--- config.mk ---
export PLATFORM = asap7
export DESIGN_NAME = simm_burst_master
export DESIGN_NICKNAME = d
export VERILOG_FILES = /design/src/rtl/simm_bus_pkg.sv /design/src/rtl/simm_beat_addr.sv /design/src/rtl/simm_burst_master.sv
export SDC_FILE = /design/constraint.sdc
export NUM_CORES = 1
export LEC_CHECK = 0
export ABC_CLOCK_PERIOD_IN_PS = 800
export CORE_MARGIN = 1.5
export CORE_UTILIZATION = 60
export CORNER = BC
export CTS_CLUSTER_SIZE = 20
export DETAILED_ROUTE_END_ITERATION = 6
export DONT_BUFFER_PORTS = 1
export PLACE_DENSITY = 0.76
export SETUP_SLACK_MARGIN = 50.0
export SYNTH_ARGS = -nofsm -noshare
export SYNTH_HDL_FRONTEND = slang
export SYNTH_SLANG_ARGS = --single-unit
--- constraint.sdc ---
# times in ps, capacitances in fF
create_clock -name clock -period 800 [get_ports clock]
set_input_delay 80 -clock clock [delete_from_list [all_inputs] [get_ports clock]]
set_output_delay 80 -clock clock [all_outputs]
set_load 1 [all_outputs]
--- src/rtl/simm_bus_pkg.sv ---
// Shared definitions for the SIMM bus initiator: FSM encoding, line/beat geometry, read byte mask.
package simm_bus_pkg;

    localparam int unsigned ADDR_W     = 32;
    localparam int unsigned DATA_W     = 32;
    localparam int unsigned SEL_W      = 4;
    localparam int unsigned BEAT_IDX_W = 2;
    localparam int unsigned LINE_BYTES = 16;
    localparam int unsigned BEAT_BYTES = 4;

    localparam logic [SEL_W-1:0] RD_BYTE_SEL = 4'b1111;

    typedef enum logic [2:0] {
        ST_IDLE    = 3'd0,
        ST_ASSERT  = 3'd1,
        ST_WAIT    = 3'd2,
        ST_LATCH   = 3'd3,
        ST_RECOVER = 3'd4
    } bus_state_t;

endpackage

--- src/rtl/simm_beat_addr.sv ---
// Bus address of a given beat of a burst: wraps inside the 16-byte line or advances linearly.
module simm_beat_addr
    import simm_bus_pkg::*;
#(
    parameter int unsigned WRAP_LINE = 1
) (
    input  logic [ADDR_W-1:0]     start_addr,
    input  logic [BEAT_IDX_W-1:0] beat_idx,
    output logic [ADDR_W-1:0]     beat_addr_c
);

    localparam logic [ADDR_W-1:0] LINE_MASK = ADDR_W'(LINE_BYTES - 1);

    logic [ADDR_W-1:0] offset;
    logic [ADDR_W-1:0] linear;

    always_comb begin
        offset = ADDR_W'(beat_idx) * ADDR_W'(BEAT_BYTES);
        linear = start_addr + offset;
        if (WRAP_LINE != 0) begin
            // line base stays fixed, only the in-line offset rolls over
            beat_addr_c = (start_addr & ~LINE_MASK) | (linear & LINE_MASK);
        end else begin
            beat_addr_c = linear;
        end
    end

endmodule

--- src/rtl/simm_burst_master.sv ---
// SIMM bus initiator: one internal request becomes 1-4 longword strobe cycles, each completed by
// waitstate going low, with per-beat read capture / write handshakes and a WAIT timeout.
module simm_burst_master
    import simm_bus_pkg::*;
#(
    parameter int unsigned TIMEOUT_CYCLES = 64,
    parameter int unsigned WRAP_LINE      = 1
) (
    input  logic                  clock,
    input  logic                  reset,
    input  logic                  req,
    input  logic                  req_write,
    input  logic [ADDR_W-1:0]     req_addr,
    input  logic [BEAT_IDX_W-1:0] req_beats,
    input  logic [SEL_W-1:0]      req_byte_sel,
    input  logic [DATA_W-1:0]     wr_data,
    output logic                  wr_next,
    output logic [DATA_W-1:0]     rd_data,
    output logic                  rd_valid,
    output logic                  busy,
    output logic                  done,
    output logic                  err,
    output logic                  cs,
    output logic                  as,
    output logic                  ds,
    output logic                  rn_w,
    output logic [ADDR_W-1:0]     addr,
    output logic [SEL_W-1:0]      byte_selects,
    output logic [DATA_W-1:0]     data_out,
    output logic                  data_oe,
    input  logic [DATA_W-1:0]     data_in,
    input  logic                  waitstate
);

    localparam int unsigned TO_W = $clog2(TIMEOUT_CYCLES) + 1;

    bus_state_t              state_q, state_d;
    logic [ADDR_W-1:0]       start_q, start_d;
    logic                    write_q, write_d;
    logic [BEAT_IDX_W-1:0]   beats_q, beats_d;
    logic [SEL_W-1:0]        sel_q, sel_d;
    logic [BEAT_IDX_W-1:0]   beat_q, beat_d;
    logic [TO_W-1:0]         to_cnt_q, to_cnt_d;
    logic                    strobe_q, strobe_d;
    logic                    rn_w_q, rn_w_d;
    logic [ADDR_W-1:0]       addr_q, addr_d;
    logic [SEL_W-1:0]        bs_q, bs_d;
    logic [DATA_W-1:0]       dout_q, dout_d;
    logic                    oe_q, oe_d;
    logic [DATA_W-1:0]       rd_data_q, rd_data_d;
    logic                    rd_valid_q, rd_valid_d;
    logic                    wr_next_q, wr_next_d;
    logic                    busy_q, busy_d;
    logic                    done_q, done_d;
    logic                    err_q, err_d;
    logic [ADDR_W-1:0]       beat_addr_c;

    simm_beat_addr #(
        .WRAP_LINE (WRAP_LINE)
    ) u_beat_addr (
        .start_addr  (start_q),
        .beat_idx    (beat_q),
        .beat_addr_c (beat_addr_c)
    );

    always_ff @(posedge clock or posedge reset) begin
        if (reset) begin
            state_q    <= ST_IDLE;
            start_q    <= '0;
            write_q    <= 1'b0;
            beats_q    <= '0;
            sel_q      <= '0;
            beat_q     <= '0;
            to_cnt_q   <= '0;
            strobe_q   <= 1'b0;
            rn_w_q     <= 1'b1;
            addr_q     <= '0;
            bs_q       <= '0;
            dout_q     <= '0;
            oe_q       <= 1'b0;
            rd_data_q  <= '0;
            rd_valid_q <= 1'b0;
            wr_next_q  <= 1'b0;
            busy_q     <= 1'b0;
            done_q     <= 1'b0;
            err_q      <= 1'b0;
        end else begin
            state_q    <= state_d;
            start_q    <= start_d;
            write_q    <= write_d;
            beats_q    <= beats_d;
            sel_q      <= sel_d;
            beat_q     <= beat_d;
            to_cnt_q   <= to_cnt_d;
            strobe_q   <= strobe_d;
            rn_w_q     <= rn_w_d;
            addr_q     <= addr_d;
            bs_q       <= bs_d;
            dout_q     <= dout_d;
            oe_q       <= oe_d;
            rd_data_q  <= rd_data_d;
            rd_valid_q <= rd_valid_d;
            wr_next_q  <= wr_next_d;
            busy_q     <= busy_d;
            done_q     <= done_d;
            err_q      <= err_d;
        end
    end

    always_comb begin
        state_d    = state_q;
        start_d    = start_q;
        write_d    = write_q;
        beats_d    = beats_q;
        sel_d      = sel_q;
        beat_d     = beat_q;
        to_cnt_d   = to_cnt_q;
        strobe_d   = strobe_q;
        rn_w_d     = rn_w_q;
        addr_d     = addr_q;
        bs_d       = bs_q;
        dout_d     = dout_q;
        oe_d       = oe_q;
        rd_data_d  = rd_data_q;
        rd_valid_d = 1'b0;
        wr_next_d  = 1'b0;
        busy_d     = busy_q;
        done_d     = 1'b0;
        err_d      = 1'b0;

        unique case (state_q)
            ST_IDLE: begin
                if (req) begin
                    start_d = req_addr & ~ADDR_W'(BEAT_BYTES - 1);
                    write_d = req_write;
                    beats_d = req_beats;
                    sel_d   = req_byte_sel;
                    beat_d  = '0;
                    busy_d  = 1'b1;
                    state_d = ST_ASSERT;
                end
            end
            ST_ASSERT: begin
                // waitstate is deliberately not looked at here: a low value is stale
                addr_d   = beat_addr_c;
                rn_w_d   = ~write_q;
                bs_d     = write_q ? sel_q : RD_BYTE_SEL;
                oe_d     = write_q;
                if (write_q) begin
                    dout_d = wr_data;
                end
                strobe_d = 1'b1;
                to_cnt_d = '0;
                state_d  = ST_WAIT;
            end
            ST_WAIT: begin
                if (!waitstate) begin
                    strobe_d = 1'b0;
                    oe_d     = 1'b0;
                    if (write_q) begin
                        wr_next_d = 1'b1;
                    end else begin
                        rd_data_d  = data_in;
                        rd_valid_d = 1'b1;
                    end
                    state_d = ST_LATCH;
                end else if (to_cnt_q == TO_W'(TIMEOUT_CYCLES - 1)) begin
                    strobe_d = 1'b0;
                    oe_d     = 1'b0;
                    err_d    = 1'b1;
                    busy_d   = 1'b0;
                    state_d  = ST_IDLE;
                end else begin
                    to_cnt_d = to_cnt_q + TO_W'(1);
                end
            end
            ST_LATCH: begin
                state_d = ST_RECOVER;
            end
            ST_RECOVER: begin
                // controller must be back in idle before the next address strobe
                if (waitstate) begin
                    if (beat_q == beats_q) begin
                        done_d  = 1'b1;
                        busy_d  = 1'b0;
                        state_d = ST_IDLE;
                    end else begin
                        beat_d  = beat_q + BEAT_IDX_W'(1);
                        state_d = ST_ASSERT;
                    end
                end
            end
            default: begin
                state_d = ST_IDLE;
            end
        endcase
    end

    assign cs           = strobe_q;
    assign as           = strobe_q;
    assign ds           = strobe_q;
    assign rn_w         = rn_w_q;
    assign addr         = addr_q;
    assign byte_selects = bs_q;
    assign data_out     = dout_q;
    assign data_oe      = oe_q;
    assign rd_data      = rd_data_q;
    assign rd_valid     = rd_valid_q;
    assign wr_next      = wr_next_q;
    assign busy         = busy_q;
    assign done         = done_q;
    assign err          = err_q;

endmodule

==> flow_metrics.py, run 1 <==
metrics = {
    "drt": {
        "wl_mm": 2.07,
        "m4_length_um": 351,
        "dr.pass1.iters": 4,
        "vias": 6343,
        "viasPerCell": 6.99,
        "m3WireLength_um": 891,
        "ant_nets": 0,
        "drcViolationCount": 0,
        "wl_m2_um": 637,
        "drt_iter0_markers": 226,
        "wl_per_cell_um": 2.28,
    },
    "place": {
        "io_buffers": 0,
        "dp_hpwl_mm": 1.51,
        "finalWeightedCongestion": 0.581,
        "place_ws_ps": 369,
        "place_inst": 875,
    },
    "synth": {
        "synth_top_area_share_pct": 58.2,
        "syn_area_um2": 101,
        "avgSynthCellArea_um2": 0.151,
        "ys_seq_area_share_pct": 58.2,
        "yosys_register_bits": 155,
        "synth-main-ff-cell": "DFFASRHQNx1",
        "yosys.area.top_type": "DFFASRHQNx1",
        "netlist_instances": 667,
        "async_flop_share_pct": 100,
        "synth_cell_types": 31,
        "synth.area.top_cells": "DFFASRHQNx1 (58%), OA21x2 (13%), AO21x1 (6.3%)",
        "yosysWarnings": 1,
    },
    "clock_tree": {
        "cts.clk_slew.worst_paths_ps": 12,
        "htreeDepth": 4,
        "cts_tree": "done",
        "post-cts-setup-buffers": 0,
        "clockBufferDepth": 2,
        "root_buffer": "BUFx4",
        "cts_buffers": 17,
        "holdBufCountCts": 0,
        "clock_latency_ps": 61,
        "cts_resized": 0,
        "cts.sinks": 155,
    },
    "critical_path": {
        "r2r_cells": 3,
        "r2r-start": "write_q$_DFFE_PP0P_",
        "cp-end-kind": "flip-flop",
        "worstPathArrival_ps": 487,
        "crit_type": "reg -> reg",
        "worst_r2r_endpoint": "data_out[22]$_DFFE_PP0P_",
        "worst_ep_required_time_ps": 845,
        "ff2ff_setup_slack_ps": 358,
        "path_max_fanout": 39,
        "start_kind": "flip-flop",
    },
    "final_layout": {
        "fill_cells": 856,
        "diodes": 0,
        "drive_gt1_share_pct": 23.4,
        "nNetsFinal": 907,
        "final_cells": 907,
        "syn_to_final_growth_pct": 11.6,
    },
    "hold_path": {
        "min_to": "done$_DFF_PP0_",
        "hp-class": "in -> reg",
        "whs_path_depth": 1,
        "worstHoldStart": "waitstate",
    },
    "sta": {
        "fin_setup_tns_ps": 0,
        "rsz0062_at_grt": "no",
        "tightest_slew_ps": 321,
        "hold_violations": 0,
        "relSlewSlack_pct": -0.408,
        "slew_violations": 9,
        "clock.fmax_mhz": 2260,
        "finalSetupViolations": 0,
        "skew_ps": 3.66,
        "post-route-period-util_pct": 55.2,
        "worst_slack_ps": 358,
        "fin_crit_ps": 442,
    },
    "pwr": {
        "p_total_mw": 1.44,
        "p_per_area_nw_per_um2": 12800,
        "leakage_nw": 49.0,
        "peakVddDrop_uv": 3520,
    },
    "floorplanning": {
        "core_area_um2": 164,
        "die_w_um": 16.0,
        "io_pins": 217,
        "fp-row-count": 47,
        "die_h_um": 16.0,
        "initial_utilization_pct": 61.4,
        "die-area_um2": 255,
    },
    "global_routing": {
        "grt_max_degree": 89,
        "grt_usage_pct": 9.75,
        "grt_pass1_vias": 5959,
        "grt_first_pass_wirelength_mm": 3.22,
        "gr-total-overflow": 0,
    },
    "outcome": {
        "status": "complete, but fails checks",
        "violations": "max-slew violations",
    },
    "flow_run": {
        "cap_viol_max_count": 0,
    },
}
## Yosys cell counts, drive strengths merged (2+ instances only)
| cell | count |
|---|---|
| NOR2 | 4 |
| OAI21 | 7 |
| XNOR2 | 4 |
| BUF | 43 |
| NAND2 | 74 |
| DFFASRHQN | 155 |
| OR3 | 11 |
| AO221 | 2 |
| AO21 | 75 |
| INV | 121 |
| OA21 | 132 |
| AND4 | 2 |
| AND2 | 7 |
| AOI21 | 5 |
| OR5 | 2 |
| AND3 | 15 |
## logic make-up (layout without fill, tap and decap cells)
family | count (synthesis) | count (layout) | synth area share [%]
AOI/OAI and AO/OA | 224 | 224 | 22.0
and+or+nand+nor | 118 | 118 | 10.6
buffers and inverters | 164 | 155 | 8.50
DFF | 155 | 155 | 58.2
xor gates and xnor gates | 4 | 4 | 0.635
other | 2 | 157 | 0.0866
## sequential cells by signal, summed over array words and instances, names as in the netlist
register      flops
data_out         32
rd_data          32
addr             30
start_q          30
to_cnt_q          7
byte_selects      4
sel_q             4
state_q           3
beat_q            2
beats_q           2
as                1
busy              1
data_oe           1
done              1
err               1
rd_valid          1
rn_w              1
wr_next           1
write_q           1
## report_power, final
group / switching [mW] / internal, mW
Clock: 0.112 / 0.155
Combinational: 0.297 / 0.294
Sequential: 0.0818 / 0.500
## layer usage
layer	GRT usage [%]	share of wire (%)
M2	20.2	31
M3	16.8	43
M4	6.16	17
M5	5.75	9.0
M6	0	0
M7	0	0
## layout by cell type (no fill, tap or decap), types with 5 or more instances in the layout
cell / instances
AND2x2: 7
AND3x1: 14
AO21x1: 73
AOI21x1: 5
BUFx10: 16
DFFASRHQNx1: 155
INVx1: 119
NAND2x1: 71
OA21x2: 132
OAI21x1: 7
OR3x1: 9
TIEHIx1: 155
## critical path: stages (launching register included)
cell	delay, ps
DFFASRHQNx1	111
INVx1	121
NAND2x1	140
OA21x2	35
## worst max-delay path by stage
| stage | endpoint | slack [ps] | from | cells past startpoint |
|---|---|---|---|---|
| 2_1_floorplan | rn_w$_DFFE_PP1P_ | 318 | reset | 1 |
| 3_3_place_gp | data_out[24]$_DFFE_PP0P_ | 375 | write_q$_DFFE_PP0P_ | 3 |
| 3_5_place_dp | data_out[17]$_DFFE_PP0P_ | 369 | write_q$_DFFE_PP0P_ | 3 |
| 4_1_cts | data_out[15]$_DFFE_PP0P_ | 367 | write_q$_DFFE_PP0P_ | 3 |
| 5_1_grt | data_out[19]$_DFFE_PP0P_ | 346 | write_q$_DFFE_PP0P_ | 3 |
| 6_report | data_out[22]$_DFFE_PP0P_ | 358 | write_q$_DFFE_PP0P_ | 3 |
## stage by stage
step	hold slack (ps)	instance area, um^2	util [%]
global placement	38.4	107	65.3
floorplan	37.1	108	-
CTS	16.2	113	68.5
finish	18.4	113	68.5
global route	14.6	113	68.5
detailed placement	38.9	107	65.3
## area by class of cell
cell class | instances | area (um^2) | area share (%)
sequential | 155 | 58.8 | 52.1
multi-input combinational | 346 | 33.6 | 29.8
tie | 157 | 6.87 | 6.09
inverter | 121 | 5.34 | 4.73
clock buffer | 24 | 4.36 | 3.87
tap | 94 | 2.74 | 2.43
clock inverter | 8 | 0.889 | 0.789
timing repair buffer | 2 | 0.175 | 0.155
(Power assumes the default switching activity.)
==> run 2, diff against run 1 <==
--- a/config.mk
+++ b/config.mk
@@ -5,9 +5,9 @@
 export SDC_FILE = /design/constraint.sdc
 export NUM_CORES = 1
 export LEC_CHECK = 0
-export ABC_CLOCK_PERIOD_IN_PS = 800
+export ABC_CLOCK_PERIOD_IN_PS = 380
 export CORE_MARGIN = 1.5
-export CORE_UTILIZATION = 60
+export CORE_UTILIZATION = 57
 export CORNER = BC
 export CTS_CLUSTER_SIZE = 20
 export DETAILED_ROUTE_END_ITERATION = 6
==> constraint.sdc (replaced) <==
# times in ps, capacitances in fF
create_clock -name clock -period 380 [get_ports clock]
set_input_delay 38 -clock clock [delete_from_list [all_inputs] [get_ports clock]]
set_output_delay 38 -clock clock [all_outputs]
set_load 1 [all_outputs]
==> run 2 against run 1 <==
Sequential cell count unchanged. Fmax increased by 67%. Count of clock-buffer cells in the layout decreased by 5. Register-to-register slack got worse by 240 ps. The run now ends clean. Non-clock buffer count increased by 273. Critical endpoint is now start_q[21]$_DFFE_PP0P_.
==> flow_metrics.py, run 2 (synthesized netlist as in run 1, its figures left out) <==
metrics = {
    "outcome": {
        "status": "complete, no violations",
    },
    "critical_path": {
        "path_max_fanout": 47,
        "slowest_stage": "DFFASRHQNx1",
        "crit_type": "reg -> reg",
        "crit_buf_inv": 2,
        "max_stage_delay_ps": 62,
        "cp_top_family": "simple AND/OR/NAND/NOR gates",
        "cp_cell_sequence": "AND3x1, NAND2x2, BUFx6f, NAND2x1, OA21x2, BUFx2",
        "ff2ff_setup_slack_ps": 115,
        "r2r_cells": 6,
        "worst_r2r_endpoint": "start_q[21]$_DFFE_PP0P_",
        "worst_ep_required_time_ps": 428,
        "start_kind": "flip-flop",
        "worstPathArrival_ps": 312,
        "r2r-start": "state_q[2]$_DFFE_PP0P_",
        "cp-end-kind": "flip-flop",
    },
    "sta": {
        "holdWs_ps": 1.83,
        "skew_ps": 3.87,
        "fin_setup_tns_ps": 0,
        "tightest_slew_ps": 250,
        "fin_crit_ps": 265,
        "slew_violations": 0,
        "relSlewSlack_pct": 22.0,
        "clock.fmax_mhz": 3780,
        "worst_slack_ps": 115,
        "hold_violations": 0,
        "rsz0062_at_grt": "no",
        "post-route-period-util_pct": 69.6,
        "finalSetupViolations": 0,
    },
    "global_routing": {
        "gr-total-overflow": 0,
        "grt_pass1_vias": 6913,
        "grt_usage_pct": 10.4,
        "grt_first_pass_wirelength_mm": 3.56,
        "grt_max_degree": 85,
    },
    "pwr": {
        "p_int_mw": 2.20,
        "p_per_area_nw_per_um2": 25400,
        "p_comb_share_pct": 47.4,
        "pwr-share-seq_pct": 36.2,
        "leakage_nw": 61.9,
        "sw_frac_of_total_pct": 34.7,
        "peakVddDrop_uv": 6880,
        "pwr-share-clk_pct": 16.4,
        "p_switching_mw": 1.17,
    },
    "clock_tree": {
        "htreeDepth": 4,
        "cts_tree": "done",
        "cts_buffers": 17,
        "post-cts-setup-buffers": 0,
        "cts.clk_slew.worst_paths_ps": 13,
        "holdBufCountCts": 184,
        "root_buffer": "BUFx4",
        "cts.sinks": 155,
        "cts_resized": 0,
        "clock_latency_ps": 62,
        "clockBufferDepth": 2,
    },
    "place": {
        "finalWeightedCongestion": 0.561,
        "place_ws_ps": 145,
        "place_inst": 885,
        "io_buffers": 0,
        "dp_hpwl_mm": 1.53,
    },
    "drt": {
        "wl_per_cell_um": 2.12,
        "drcViolationCount": 0,
        "ant_nets": 0,
        "drt_iter0_markers": 231,
        "dr.pass1.iters": 5,
        "viasPerCell": 6.61,
        "wl_mm": 2.51,
        "vias": 7809,
    },
    "floorplanning": {
        "initial_utilization_pct": 58.7,
        "fp-row-count": 48,
        "die_h_um": 16.3,
        "die_w_um": 16.3,
        "die-area_um2": 266,
        "core_area_um2": 172,
        "io_pins": 217,
    },
    "flow_run": {
        "cap_viol_max_count": 0,
    },
    "hold_path": {
        "worstHoldStart": "req_addr[5]",
        "hp-class": "in -> reg",
        "min_to": "start_q[5]$_DFFE_PP0P_",
        "whs_path_depth": 3,
    },
    "final_layout": {
        "regArea_um2": 58.8,
        "finish.utilization_pct": 77.0,
        "final_cells": 1182,
        "diodes": 0,
        "drive_gt1_share_pct": 42.6,
        "syn_to_final_growth_pct": 31.2,
        "fill_cells": 692,
        "final_common_cell": "BUFx2",
        "nNetsFinal": 1180,
        "multi_input_area_um2": 33.6,
        "final_cell_mix": "BUFx2 (265), DFFASRHQNx1 (155), TIEHIx1 (155), OA21x2 (132), INVx1 (119)",
    },
}
run 2: power groups by stage:
stage / sequential [mW] / combinational (mW) / clock [mW]
2_1_floorplan: 1.20 / 1.19 / 0
3_3_place_gp: 1.22 / 1.23 / 0
3_5_place_dp: 1.23 / 1.25 / 0
4_1_cts: 1.22 / 1.52 / 0.558
5_1_grt: 1.23 / 1.66 / 0.576
6_report: 1.22 / 1.60 / 0.554
run 2: worst max path at each step:
stage / start / to / cells past startpoint / slack (ps)
after global placement: state_q[2]$_DFFE_PP0P_ / start_q[21]$_DFFE_PP0P_ / 5 / 149
after floorplan: reset / rn_w$_DFFE_PP1P_ / 1 / 138
after CTS: state_q[2]$_DFFE_PP0P_ / start_q[5]$_DFFE_PP0P_ / 6 / 129
after detailed placement: state_q[2]$_DFFE_PP0P_ / start_q[19]$_DFFE_PP0P_ / 5 / 145
after global routing: state_q[2]$_DFFE_PP0P_ / start_q[31]$_DFFE_PP0P_ / 6 / 112
final: state_q[2]$_DFFE_PP0P_ / start_q[21]$_DFFE_PP0P_ / 6 / 115
run 2: worst reg2reg max path: cells and delay by family, from the launching register on:
family,cells,stage delay [ps]
and+or+nand+nor,3,107
buffers and inverters,2,63
DFF,1,62
AOI/OAI and AO/OA,1,18
run 2: cell type report:
cell class / count / area share (%)
flip-flops and latches: 155 / 44.3
multi-input cells: 346 / 25.4
repair buffers: 275 / 15.3
tie cells: 157 / 5.18
inverters: 121 / 4.03
clock buffers: 19 / 2.85
well taps: 96 / 2.11
clock inverters: 13 / 0.847
run 2: stage by stage:
step | power [mW] | area, um^2
after floorplan | 2.39 | 108
after global placement | 2.45 | 108
after detailed placement | 2.48 | 108
after CTS | 3.29 | 127
after global routing | 3.47 | 133
final | 3.37 | 133
run 2: metal layers:
layer	routed length (um)	vias up	global-route usage, %
M4	414	145	5.58
M6	0	0	0
M3	1250	789	21.2
M5	131	0	3.80
M2	707	4100	20.8
M7	0	-	0
M1	-	2775	-
